File: src/rtl/pc_unit.sv
// Fetch-stage program counter: sequential/stall/branch/exception next-PC
// selection with a circular return-address stack for call/return prediction.
module pc_unit #(
   parameter int                    DATA_WIDTH   = 32,
   parameter int                    PC_STEP      = 4,
   parameter logic [DATA_WIDTH-1:0] RESET_VECTOR = 32'h0000_0000,
   parameter logic [DATA_WIDTH-1:0] EXC_VECTOR   = 32'h0000_0008,
   parameter int                    RAS_DEPTH    = 4
) (
   input  logic                  clk,
   input  logic                  reset,
   input  logic                  i_Stall,
   input  logic                  i_Branch,
   input  logic [DATA_WIDTH-1:0] i_BranchTarget,
   input  logic                  i_Call,
   input  logic                  i_Return,
   input  logic                  i_Exception,
   output logic [DATA_WIDTH-1:0] o_PC,
   output logic [DATA_WIDTH-1:0] o_PCPlus,
   output logic                  o_Valid,
   output logic                  o_RasEmpty,
   output logic                  o_RasFull,
   output logic                  o_RasUnderflow
);

   localparam int AW = $clog2(RAS_DEPTH);
   localparam int CW = $clog2(RAS_DEPTH + 1);
   localparam logic [DATA_WIDTH-1:0] STEP       = DATA_WIDTH'(PC_STEP);
   localparam logic [DATA_WIDTH-1:0] ALIGN_MASK = ~(STEP - 1'b1);
   localparam logic [CW-1:0]         CNT_MAX    = CW'(RAS_DEPTH);

   typedef enum logic {HOLD, RUN} state_t;

   state_t                state, state_nxt;
   logic [DATA_WIDTH-1:0] pc, pc_nxt;
   logic [DATA_WIDTH-1:0] ras [RAS_DEPTH];
   logic [AW-1:0]         top, top_nxt;
   logic [CW-1:0]         cnt, cnt_nxt;
   logic                  push, uf_set;
   logic                  ras_empty, ras_full, ras_uf;

   assign o_PC           = pc;
   assign o_PCPlus       = pc + STEP;
   assign o_Valid        = (state == RUN);
   assign o_RasEmpty     = ras_empty;
   assign o_RasFull      = ras_full;
   assign o_RasUnderflow = ras_uf;

   always_comb begin
      state_nxt = state;
      pc_nxt    = pc;
      top_nxt   = top;
      cnt_nxt   = cnt;
      push      = 1'b0;
      uf_set    = 1'b0;
      case (state)
         HOLD: state_nxt = RUN;  // first valid fetch is RESET_VECTOR itself
         RUN: begin
            if (i_Exception) begin
               pc_nxt  = EXC_VECTOR;
               cnt_nxt = '0;
            end else if (i_Branch) begin
               pc_nxt = i_BranchTarget & ALIGN_MASK;
               if (i_Call) begin
                  // when full, top+1 lands on the oldest entry and overwrites it
                  push    = 1'b1;
                  top_nxt = top + AW'(1);
                  cnt_nxt = (cnt == CNT_MAX) ? cnt : cnt + CW'(1);
               end
            end else if (i_Return && cnt != '0) begin
               pc_nxt  = ras[top];
               top_nxt = top - AW'(1);
               cnt_nxt = cnt - CW'(1);
            end else if (i_Return) begin
               pc_nxt = o_PCPlus;
               uf_set = 1'b1;
            end else if (!i_Stall) begin
               pc_nxt = o_PCPlus;
            end
         end
         default: state_nxt = HOLD;
      endcase
   end

   always_ff @(posedge clk) begin
      if (reset) begin
         state     <= HOLD;
         pc        <= RESET_VECTOR;
         top       <= '0;
         cnt       <= '0;
         ras_empty <= 1'b1;
         ras_full  <= 1'b0;
         ras_uf    <= 1'b0;
      end else begin
         state     <= state_nxt;
         pc        <= pc_nxt;
         top       <= top_nxt;
         cnt       <= cnt_nxt;
         ras_empty <= (cnt_nxt == '0);
         ras_full  <= (cnt_nxt == CNT_MAX);
         ras_uf    <= ras_uf | uf_set;
      end
   end

   // Stack storage needs no reset: entries are only read while count > 0.
   always_ff @(posedge clk) begin
      if (!reset && push) ras[top_nxt] <= o_PCPlus;
   end

endmodule

File: config.mk
export PLATFORM = ihp-sg13g2
export DESIGN_NAME = pc_unit
export DESIGN_NICKNAME = d
export VERILOG_FILES = /design/src/rtl/pc_unit.sv
export SDC_FILE = /design/constraint.sdc
export NUM_CORES = 1
export LEC_CHECK = 0
export BUFFER_PORTS_ARGS = -buffer_cell sg13g2_buf_1
export CORE_ASPECT_RATIO = 0.7
export CORE_UTILIZATION = 29
export CTS_BUF_LIST = sg13g2_buf_16
export DETAILED_ROUTE_END_ITERATION = 10
export GPL_ROUTABILITY_DRIVEN = 0
export PLACE_DENSITY_LB_ADDON = 0.1
export REMOVE_ABC_BUFFERS = 1
export SLEW_MARGIN = 20
export SYNTH_ARGS = -nofsm -noshare
export SYNTH_HDL_FRONTEND = slang
export SYNTH_SLANG_ARGS = --single-unit
File: constraint.sdc
create_clock -name clk -period 1.6 [get_ports clk]
set_input_delay 0.4 -clock clk [delete_from_list [all_inputs] [get_ports clk]]
set_output_delay 0.4 -clock clk [all_outputs]
set_load 0.1 [all_outputs]
# ---- After elaboration in Yosys (flattened, before gate mapping)
# Memories as Yosys holds them, arrays and structs flattened. A register that Yosys moved wholly into a read port is not among the register bits.
# Cells that the tools add are included.
dict set report word_totals {
  word_cells 52
  in_bits 39
  register_bits 41
  memories 1
  ram_bits 128
}
dict set report classes {
  n_reduce_logical 6
  muxes 29
  add_sub_neg 5
  n_eq_ne 3
  bitwise_logic 1
}
# name depth width read_ports rd_ports_with_merged_regs wr line_no
set mem_list {}
lappend mem_list {ras 4 32 1 1 1 36} ;# logic [DATA_WIDTH-1:0] ras [RAS_DEPTH];
# op count
set op_table {}
lappend op_table {{$mux W32} 5}
lappend op_table {{$add A32 B3 Y32 const B} 1}
lappend op_table {{$mux W3} 6}
lappend op_table {{$mux W1} 12}
lappend op_table {{$mux W2} 6}
lappend op_table {{$eq A3 B3 Y1 const B} 2}
lappend op_table {{$ne A5 B1 Y1 const B} 1}
lappend op_table {{$add A3 B1 Y3 const B} 1}
lappend op_table {{$logic_not A3 Y1} 1}
lappend op_table {{$reduce_bool A3 Y1} 1}
lappend op_table {{$sub A3 B1 Y3 const B} 1}
lappend op_table {{$add A2 B1 Y2 const B} 1}
lappend op_table {{$logic_and A1 B1 Y1} 2}
lappend op_table {{$reduce_and A2 Y1} 1}
lappend op_table {{$sub A2 B1 Y2 const B} 1}
lappend op_table {{$logic_not A1 Y1} 1}
lappend op_table {{$or A1 B1 Y1} 1}

# ---- Depth between registers and ports, before layout
# Gate-level depths: netlist of run 1.
dict set report logic_depth {
  ltp_word 7
  depth_mapped 9
  mapped_depth_nobuf 5
}

# ---- Worst setup path after synthesis of run 1
# Ideal clock, no wire load.
dict set report synth_timing {
  kind {register to output}
  from {register pc[3], in the netlist o_PC[3]}
  to {output port o_PCPlus[27]}
  arrival_time_ns 1.904
  required_time_ns 1.200
  path_stages_with_launch 9
  slack_ns -0.704
  n_path_buf 3
  cell_sequence {dfrbpq_1 buf_8 nand4_1 buf_8 or4_1 buf_4 nor4_2 xnor2_1 inv_1}
}
dict set report synth_via {
  elab_chain_len 1
}
# item line_no
set synth_lines {}
lappend synth_lines {{start: declaration} 35} ;# logic [DATA_WIDTH-1:0] pc, pc_nxt;
lappend synth_lines {{start signal: assignment} 96} ;# pc <= pc_nxt;
lappend synth_lines {{$add A32 B3 Y32} 43} ;# assign o_PCPlus = pc + STEP;
lappend synth_lines {{end: declaration} 19} ;# output logic [DATA_WIDTH-1:0] o_PCPlus,
# No other way between the ends.

# ---- Worst setup path in the final report of run 1
dict set report layout_timing {
  from {register pc[10], in the netlist o_PC[10]}
  to {output port o_PCPlus[27]}
}
# The elaborated chain is that of the path after synthesis.

==> metrics.yaml, run 1 <==
fp.coreArea_um2: 56000
clkSlewWorstSetupHoldPaths_ps: 20
synth_most_common_cell: "dfrbpq_1"
power_density_nw_per_um2: 560
min_path_cells: 2
cts_buffer_depth: 3
io_buffers: 104
slew_headroom_pct: 82.0
min_period_over_period_pct: 131
crit_slowest_cell: "or4_1"
synth_area_leaders: "dfrbpq_1 (50%), o21ai_1 (7.8%), mux4_1 (7.4%)"
layout_setup_ws_ps: -501
yosys_warnings: 1
finalClockSkew_ps: 10.9
drc: 0
max_stage_delay_ps: 250
n_antenna_cell: 0
synth_top_cell_by_area: "dfrbpq_1"
hold_path_class: "flip-flop to flip-flop"
die_y_um: 235
crit_fanout: 6
crit_chain: "nand4_1 -> buf_4 -> or4_1 -> buf_1 -> nor4_2 -> xnor2_1 -> inv_1 -> buf_8"
cts.sinks: 169
n_tap_cell: 0
seqCellArea_um2: 8290
antenna_found_initial: 0
via_per_inst: 5.46
worstPathRequired_ps: 1200
min_period_ps: 2100
synth_area_per_cell_um2: 17.0
grt_pass1_wl_um: 64700
violations: "max-fanout violations, negative setup slack"
drtPass1Iterations: 4
cp.arrival_ps: 1700
crit_path_end_kind: "output port"
synth_top_area_share_pct: 49.9
place_area_um2: 20800
synth_area_um2: 16600
htree_levels: 5
fp.dieW_um: 321
dp_hpwl_um: 34700
finalPower_uw: 13300
stdcell_area_um2: 23700
r2r_end: "ras[0][31]"
path_buf_inv: 4
cp_top_family: "simple AND/OR/NAND/NOR gates"
critPathLaunchType: "flip-flop"
synth.ff_latch_count: 169
yosysUniqueCellTypes: 36
synth_cells: 978
cellLeakagePower_uw: 2.18
critPathKind: "flip-flop to output port"
die_area_um2: 75400
min_from: "ras[0][12]"
tightestPinTransition_ps: 452
drv_slew: 0
worst-r2r-cell-count: 10
min_to: "ras[0][12]"
multi_input_area_um2: 7190
gr-total-overflow: 0
r2r_start: "o_PC[10]"
irDropWorstVdd_mv: 18.6
syn2layout_area_growth_pct: 42.8
grt_pass1_vias: 8683
drt-total-wl_um: 43600
start_util_pct: 29.6
final_util_pct: 42.2
seq_area_frac_synth_pct: 49.9
cts_root_buf: "buf_16"
rsz0062_at_grt: "true"
yosys-top-cells-count: "dfrbpq_1 (169), o21ai_1 (142), nand2_1 (125), nor2_1 (68), a21oi_1 (65)"
setup_violations: 25
drive_gt1_share_pct: 17.8
postRouteAntennaNets: 0
nets: 1519
cts_buffers: 49
fp-row-count: 52
pin_count: 107
fmax_mhz: 476
drv_fanout: 1
dr.first_iter.drc_count: 280
synthFlopType: "dfrbpq_1"
whs_ps: 277
maxCapViolations: 0
place_ws_ps: -327
grt_max_degree: 17
cts_tree: "done"
clk_latency_ps: 300
wl_per_cell_um: 29.4
fillers: 3471
outcome: "finished, violations left"
vias: 8120
hold_violations: 0
reg2reg_setup_slack_ps: 40
gr-usage-all-layers_pct: 7.70
layout make-up:
| cell class | instances | area share, % |
|---|---|---|
| Sequential cell | 169 | 35.0 |
| Timing Repair Buffer | 378 | 18.4 |
| Multi-Input combinational cell | 653 | 30.4 |
| Inverter | 60 | 1.48 |
| Clock buffer | 49 | 9.39 |
| Clock inverter | 9 | 0.207 |
| Tie cell | 169 | 5.18 |
worst max-delay path by stage:
stage	depth (start not counted)	slack (ps)	end	from
after floorplan	4	-1240	ras[0][0]	top[0]
after global placement	8	-300	o_PCPlus[24]	o_PC[9]
after detailed placement	8	-330	o_PCPlus[24]	o_PC[9]
after CTS	8	-540	o_PCPlus[30]	o_PC[10]
after global routing	8	-650	o_PCPlus[27]	o_PC[10]
final	8	-500	o_PCPlus[27]	o_PC[10]
sequential cells by signal, indices dropped and copies added, names as in the netlist:
register,flops
ras,128
o_PC,32
cnt,3
top,2
o_RasEmpty,1
o_RasFull,1
o_RasUnderflow,1
o_Valid,1
per-layer routing:
layer   global-route usage [%]  wire length [um]  vias up
Metal1                       -                 -     4430
Metal2                    16.4             21100     3645
Metal4                       0               219        0
Metal5                       0                 0        -
Metal3                    14.5             22400       45
report_power, final:
part	internal, uW	switching [uW]
logic	366	680
registers	5990	71.8
clock network	4450	1710
placed cells by master, fill, tap and decap left out, types with 5 or more instances in the layout:
cell,netlist,routed
nor2b_1,7,7
buf_2,19,71
nand2_1,125,122
nand4_1,22,22
and2_1,9,7
a22oi_1,9,9
dfrbpq_1,169,165
a221oi_1,9,9
mux2_1,9,9
a21oi_1,65,60
a21o_1,6,6
mux4_1,32,32
buf_1,63,208
inv_1,60,60
tiehi,1,169
nand2b_1,16,16
nor4_2,6,9
buf_4,4,27
xnor2_1,20,20
xor2_1,5,5
nand3_1,23,23
buf_8,9,67
o21ai_1,142,142
a21oi_2,1,6
nor4_1,23,20
and3_1,7,7
nand3b_1,7,7
nor3_1,27,23
inv_2,0,7
nor2_1,68,65
buf_16,0,54
or2_1,5,5
stage by stage:
step / TNS (ps) / instances
after global placement: -6270 / 1409
after CTS: -10920 / 1485
after floorplan: -161760 / 1051
after global routing: -13140 / 1487
final: -8990 / 1487
after detailed placement: -6470 / 1409
repair_timing:
| action | 4_1_cts | 5_1_grt |
|---|---|---|
| endpoints found under the setup margin | 60 | 101 |
| gates resized for setup | 35 | 48 |
| pin swaps | 31 | 37 |
| hold buffers | 0 | 0 |
| setup buffers | 18 | 18 |
| endpoints found under the hold margin | 0 | 0 |
logic make-up after synthesis:
family | share of synthesized area [%]
other | 0.0438
xor gates and xnor gates | 2.19
DFF | 49.9
buffers and inverters | 7.40
and+or+nand+nor | 18.9
muxes | 8.34
AOI/OAI and AO/OA | 13.2
worst register-to-register path, delay by kind of cell (launching register included):
kind	cells	stage delay (ps)
compound gates	1	50
flops	1	180
xor+xnor	1	120
simple gates	3	520
buf+inv	5	570
No activity file was read; power rests on OpenSTA's default activity.
==> run 2, diff against run 1 <==
Settings changed: BUFFER_PORTS_ARGS -buffer_cell sg13g2_buf_1 to -buffer_cell sg13g2_buf_4.
==> run 2 against run 1 <==
The run still ends with max-fanout violations, negative setup slack unresolved. Maximum frequency rose by 2.9%. Count of clock-buffer cells in the layout is the same. Final area is 1.5% higher. Total power increased by 0.29%. Non-clock buffer count grew 5. Largest cell class unchanged.
==> metrics.yaml, run 2 (same netlist as run 1, synthesis figures left out) <==
dp_hpwl_um: 34700
hold_violations: 0
cts_root_buf: "buf_16"
final_common_cell: "tiehi"
start_util_pct: 29.6
crit_chain: "nand4_1 -> buf_4 -> buf_8 -> nor4_2 -> nand3_1 -> buf_1 -> buf_1 -> buf_1 -> buf_1 -> buf_2 -> buf_2 -> buf_1 -> buf_1 -> buf_1 -> buf_1 -> buf_1 -> buf_1 -> buf_1 -> a21o_1 -> a21o_1"
cts_tree: "done"
fp.dieW_um: 321
whs_ps: 279
grt_pass1_vias: 8879
critPathLaunch: "o_PC[4]"
gr-usage-all-layers_pct: 7.74
vias: 8232
die_y_um: 235
die_area_um2: 75400
cts_buffer_depth: 3
via_per_inst: 5.52
nets: 1524
power_density_nw_per_um2: 554
drv_fanout: 1
cp_top_family: "buffers and inverters"
postRouteAntennaNets: 0
cp.arrival_ps: 2220
crit_path_end_kind: "flip-flop"
top_register: "ras"
r2r_start: "o_PC[4]"
max_stage_delay_ps: 180
slew_headroom_pct: 89.5
rsz0062_at_grt: "true"
cts_buffers: 49
min_period_over_period_pct: 128
hold_buffers: 0
path_buf_inv: 15
clkSlewWorstSetupHoldPaths_ps: 20
outcome: "finished, violations left"
layout_common_cells: "tiehi (169), dfrbpq_1 (166), buf_1 (162)"
hold_path_class: "input pin to flip-flop"
fmax_mhz: 490
dr.first_iter.drc_count: 300
drt-total-wl_um: 43900
htree_levels: 5
cellLeakagePower_uw: 2.17
drtPass1Iterations: 4
tightestPinTransition_ps: 263
irDropWorstVdd_mv: 10.0
layout_setup_ws_ps: -442
crit_slowest_cell: "dfrbpq_1"
drv_slew: 0
antenna_found_initial: 0
fp-row-count: 52
clk_latency_ps: 290
reg2reg_setup_slack_ps: -440
largest_register_ffs: 128
gr-total-overflow: 0
violations: "max-fanout violations, negative setup slack"
critPathLaunchType: "flip-flop"
pin_count: 107
wl_per_cell_um: 29.5
io_buffers: 104
grt_pass1_wl_um: 65300
crit_fanout: 5
fp.coreArea_um2: 56000
n_antenna_cell: 0
critPathKind: "flip-flop to flip-flop"
setup_violations: 27
dp.cells: 1397
drive_gt1_share_pct: 21.0
min_from: "reset"
drc: 0
syn2layout_area_growth_pct: 44.8
maxCapViolations: 0
finalPower_uw: 13300
n_tap_cell: 0
worstPathRequired_ps: 1780
crit_top_cell: "buf_1"
cts.sinks: 169
stdcell_count: 1492
finalClockSkew_ps: 4.32
min_period_ps: 2040
grt_max_degree: 17
==> run 2: cell count changes in the layout (fill, tap and decap cells not counted), moves of 9 or more <==
cell   previous run  this run
buf_4            27       101
buf_2            71        62
buf_1           208       162
buf_8            67        52
==> run 2: routing by layer <==
layer	vias to the layer above	routed length, um	GRT usage [%]
Metal5	-	0	0
Metal1	4425	-	-
Metal2	3706	21100	16.6
Metal3	101	22200	14.4
Metal4	0	705	0.0744
==> run 2: worst reg2reg max path: stages (launching register included) <==
cell	delay [ps]
dfrbpq_1	180
nand4_1	150
buf_4	130
buf_8	80
nor4_2	150
nand3_1	160
buf_1	100
buf_1	70
buf_1	60
buf_1	60
buf_2	70
buf_2	70
buf_1	60
buf_1	60
buf_1	60
buf_1	70
buf_1	70
buf_1	60
buf_1	60
a21o_1	100
a21o_1	100
==> run 2: worst paths after layout <==
check / end / cells past startpoint
worst max-delay path: o_PC[16] / 20
worst min-delay path: top[0] / 2
worst max register to register: o_PC[16] / 20
worst min register to register: ras[0][5] / 2
==> run 2: through the flow <==
stage | util (%) | area (um2) | setup slack [ps] | setup TNS (ps)
3_5_place_dp | 37.1 | 20800 | -255 | -2650
5_1_grt | 42.9 | 24000 | -573 | -13760
4_1_cts | 42.4 | 23800 | -481 | -10780
3_3_place_gp | 37.1 | 20800 | -227 | -3030
2_1_floorplan | - | 16900 | -1240 | -161760
6_report | 42.9 | 24000 | -442 | -9330
==> run 2: final cells by class <==
cell class,count,area (um2)
Clock buffer,49,2220
Sequential cell,169,8280
Multi-Input combinational cell,653,7190
Clock inverter,9,49.0
Inverter,60,345
Timing Repair Buffer,383,4700
Tie cell,169,1230
Fill cell,3430,32000
==> run 2: power by group <==
group	internal (uW)	switching (uW)	total, uW
sequential	5990	71.8	6060
combinational	400	682	1080
clock	4450	1710	6160
total	10800	2470	13300
==> run 2: repair_timing <==
item | in CTS | in global routing
gates cloned | 0 | 0
setup endpoints to repair | 35 | 59
setup buffers | 38 | 15
hold endpoints to repair | 0 | 0
gates resized for setup | 58 | 46
pin swaps | 30 | 29
==> run 3, diff against run 2 <==
Clock period 1.6 ns to 2.4 ns, I/O delays scaled along.
==> run 3 against run 2 <==
The run ends with max-fanout violations unresolved. Worst setup slack gained 560 ps. Clock power shrank 33%. Utilization shrank 3.0 points. Via count shrank 3.6%. Global-route usage shrank 0.20 points. Routed wire length shrank 3.1%. Combinational power shrank 40%. Die area is the same. Cell count shrank 5.3%. Critical path depth shrank 11. Largest cell class unchanged. Largest power group unchanged.
==> metrics.yaml, run 3 (same netlist as run 1, synthesis figures left out) <==
fp-row-count: 52
grt_max_degree: 17
layout_common_cells: "tiehi (169), dfrbpq_1 (167), buf_1 (159)"
io_buffers: 104
seqCellArea_um2: 8280
rsz0062_at_grt: "true"
hold_path_class: "flip-flop to flip-flop"
final_common_cell: "tiehi"
slew_headroom_pct: 82.2
setup_tns_ps: 0
syn2layout_area_growth_pct: 34.8
place_ws_ps: 109
antenna_found_initial: 0
htree_levels: 5
multi_input_area_um2: 7100
fmax_mhz: 439
irDropWorstVdd_mv: 4.05
whs_ps: 279
finalPower_uw: 8790
tightestPinTransition_ps: 447
min_path_cells: 2
cts_root_buf: "buf_16"
max_stage_delay_ps: 210
path_buf_inv: 5
via_per_inst: 5.61
clockPowerShare_pct: 46.6
critPathKind: "flip-flop to output port"
grt_pass1_vias: 8287
clk_latency_ps: 300
setup_violations: 0
combPwrFrac_pct: 7.4
die_y_um: 235
internal-power_uw: 7180
cp.arrival_ps: 1680
min_period_over_period_pct: 94.9
power_density_nw_per_um2: 393
crit_chain: "nand4_1 -> buf_4 -> buf_1 -> nor4_2 -> buf_1 -> nand3_1 -> xnor2_1 -> inv_1 -> buf_4"
cellLeakagePower_uw: 2.23
cts.sinks: 169
netSwitchingPower_uw: 1610
seq_power_share_pct: 46.0
layout_setup_ws_ps: 123
outcome: "finished, violations left"
wl_per_cell_um: 30.1
drtPass1Iterations: 6
gr-usage-all-layers_pct: 7.54
cts_buffer_depth: 3
n_tap_cell: 0
cp_top_family: "buffers and inverters"
finalClockSkew_ps: 7.14
gr-total-overflow: 0
drive_gt1_share_pct: 15.3
crit_path_end_kind: "output port"
critPathLaunchType: "flip-flop"
cp.depth: 9
drt-total-wl_um: 42600
postRouteAntennaNets: 0
crit_slowest_cell: "dfrbpq_2"
fp.coreArea_um2: 56000
worst-r2r-cell-count: 22
largest_register_ffs: 128
dr.first_iter.drc_count: 373
maxCapViolations: 0
fp.dieW_um: 321
hold_violations: 0
top_register: "ras"
cts_tree: "done"
crit_fanout: 7
die_area_um2: 75400
violations: "max-fanout violations"
fillers: 3552
grt_pass1_wl_um: 62900
drv_slew: 0
worstPathRequired_ps: 1800
clkSlewWorstSetupHoldPaths_ps: 20
dp_hpwl_um: 33300
min_period_ps: 2280
p_sw_share_pct: 18.4
pin_count: 107
nets: 1445
vias: 7933
drc: 0
drv_fanout: 1
start_util_pct: 29.6
cts_buffers: 49
n_antenna_cell: 0
-- run 3: cell types whose count changed in the layout (fill, tap and decap cells not counted), moves of 5 or more --
cell and delta:
buf_8 -47, buf_2 -33, buf_4 +10, buf_16 -6, inv_1 +6, a21oi_1 +5, a21oi_2 -5, inv_2 -5
-- run 3: repair_timing --
action                     4_1_cts  5_1_grt
hold buffers                     0        0
setup buffers                   22       40
pin swaps                       11       18
setup endpoints to repair       12       19
resized for setup                8       14
-- run 3: final timing paths --
| kind | from | end | slack (ps) |
|---|---|---|---|
| worst max-delay path | o_PC[9] | o_PCPlus[20] | 120 |
| worst min-delay path | ras[1][2] | ras[1][2] | 280 |
| worst max register to register | o_PC[9] | o_PC[16] | 190 |
| worst min register to register | ras[1][2] | ras[1][2] | 280 |
-- run 3: power by group through the flow --
stage                     sequential, uW  clock (uW)  combinational [uW]
after floorplan                     4160           0                 311
after global placement              4070           0                 642
after detailed placement            4070           0                 643
after CTS                           4040        4150                 649
after global routing                4050        4280                 709
final                               4040        4100                 650
-- run 3: per-stage QoR --
step,std cells,instance area [um2],util [%]
global placement,1293,19500,34.8
detailed placement,1293,19500,34.8
CTS,1373,22000,39.3
finish,1413,22400,39.9
global route,1413,22400,39.9
floorplan,1051,16900,-
-- run 3: final cells by class --
type,instances,share of cell area [%]
inverters,60,1.48
multi-input cells,653,31.8
clock inverters,9,0.219
flip-flops and latches,169,37.0
clock buffers,49,9.94
repair buffers,304,14.1
tie cells,169,5.49
-- run 3: worst min-delay path, delay by kind of cell (launching register included) --
family | cells | cell delay (ps)
flip-flops | 1 | 170
AO/OA/AOI/OAI | 1 | 40
AND/OR/NAND/NOR | 1 | 40
-- run 3: per-layer routing --
layer	track usage [%]	wire length, um	share of wire, %
Metal5	0	0	0
Metal4	0.0801	486	1.1
Metal3	14.3	22100	52
Metal2	15.8	20000	47
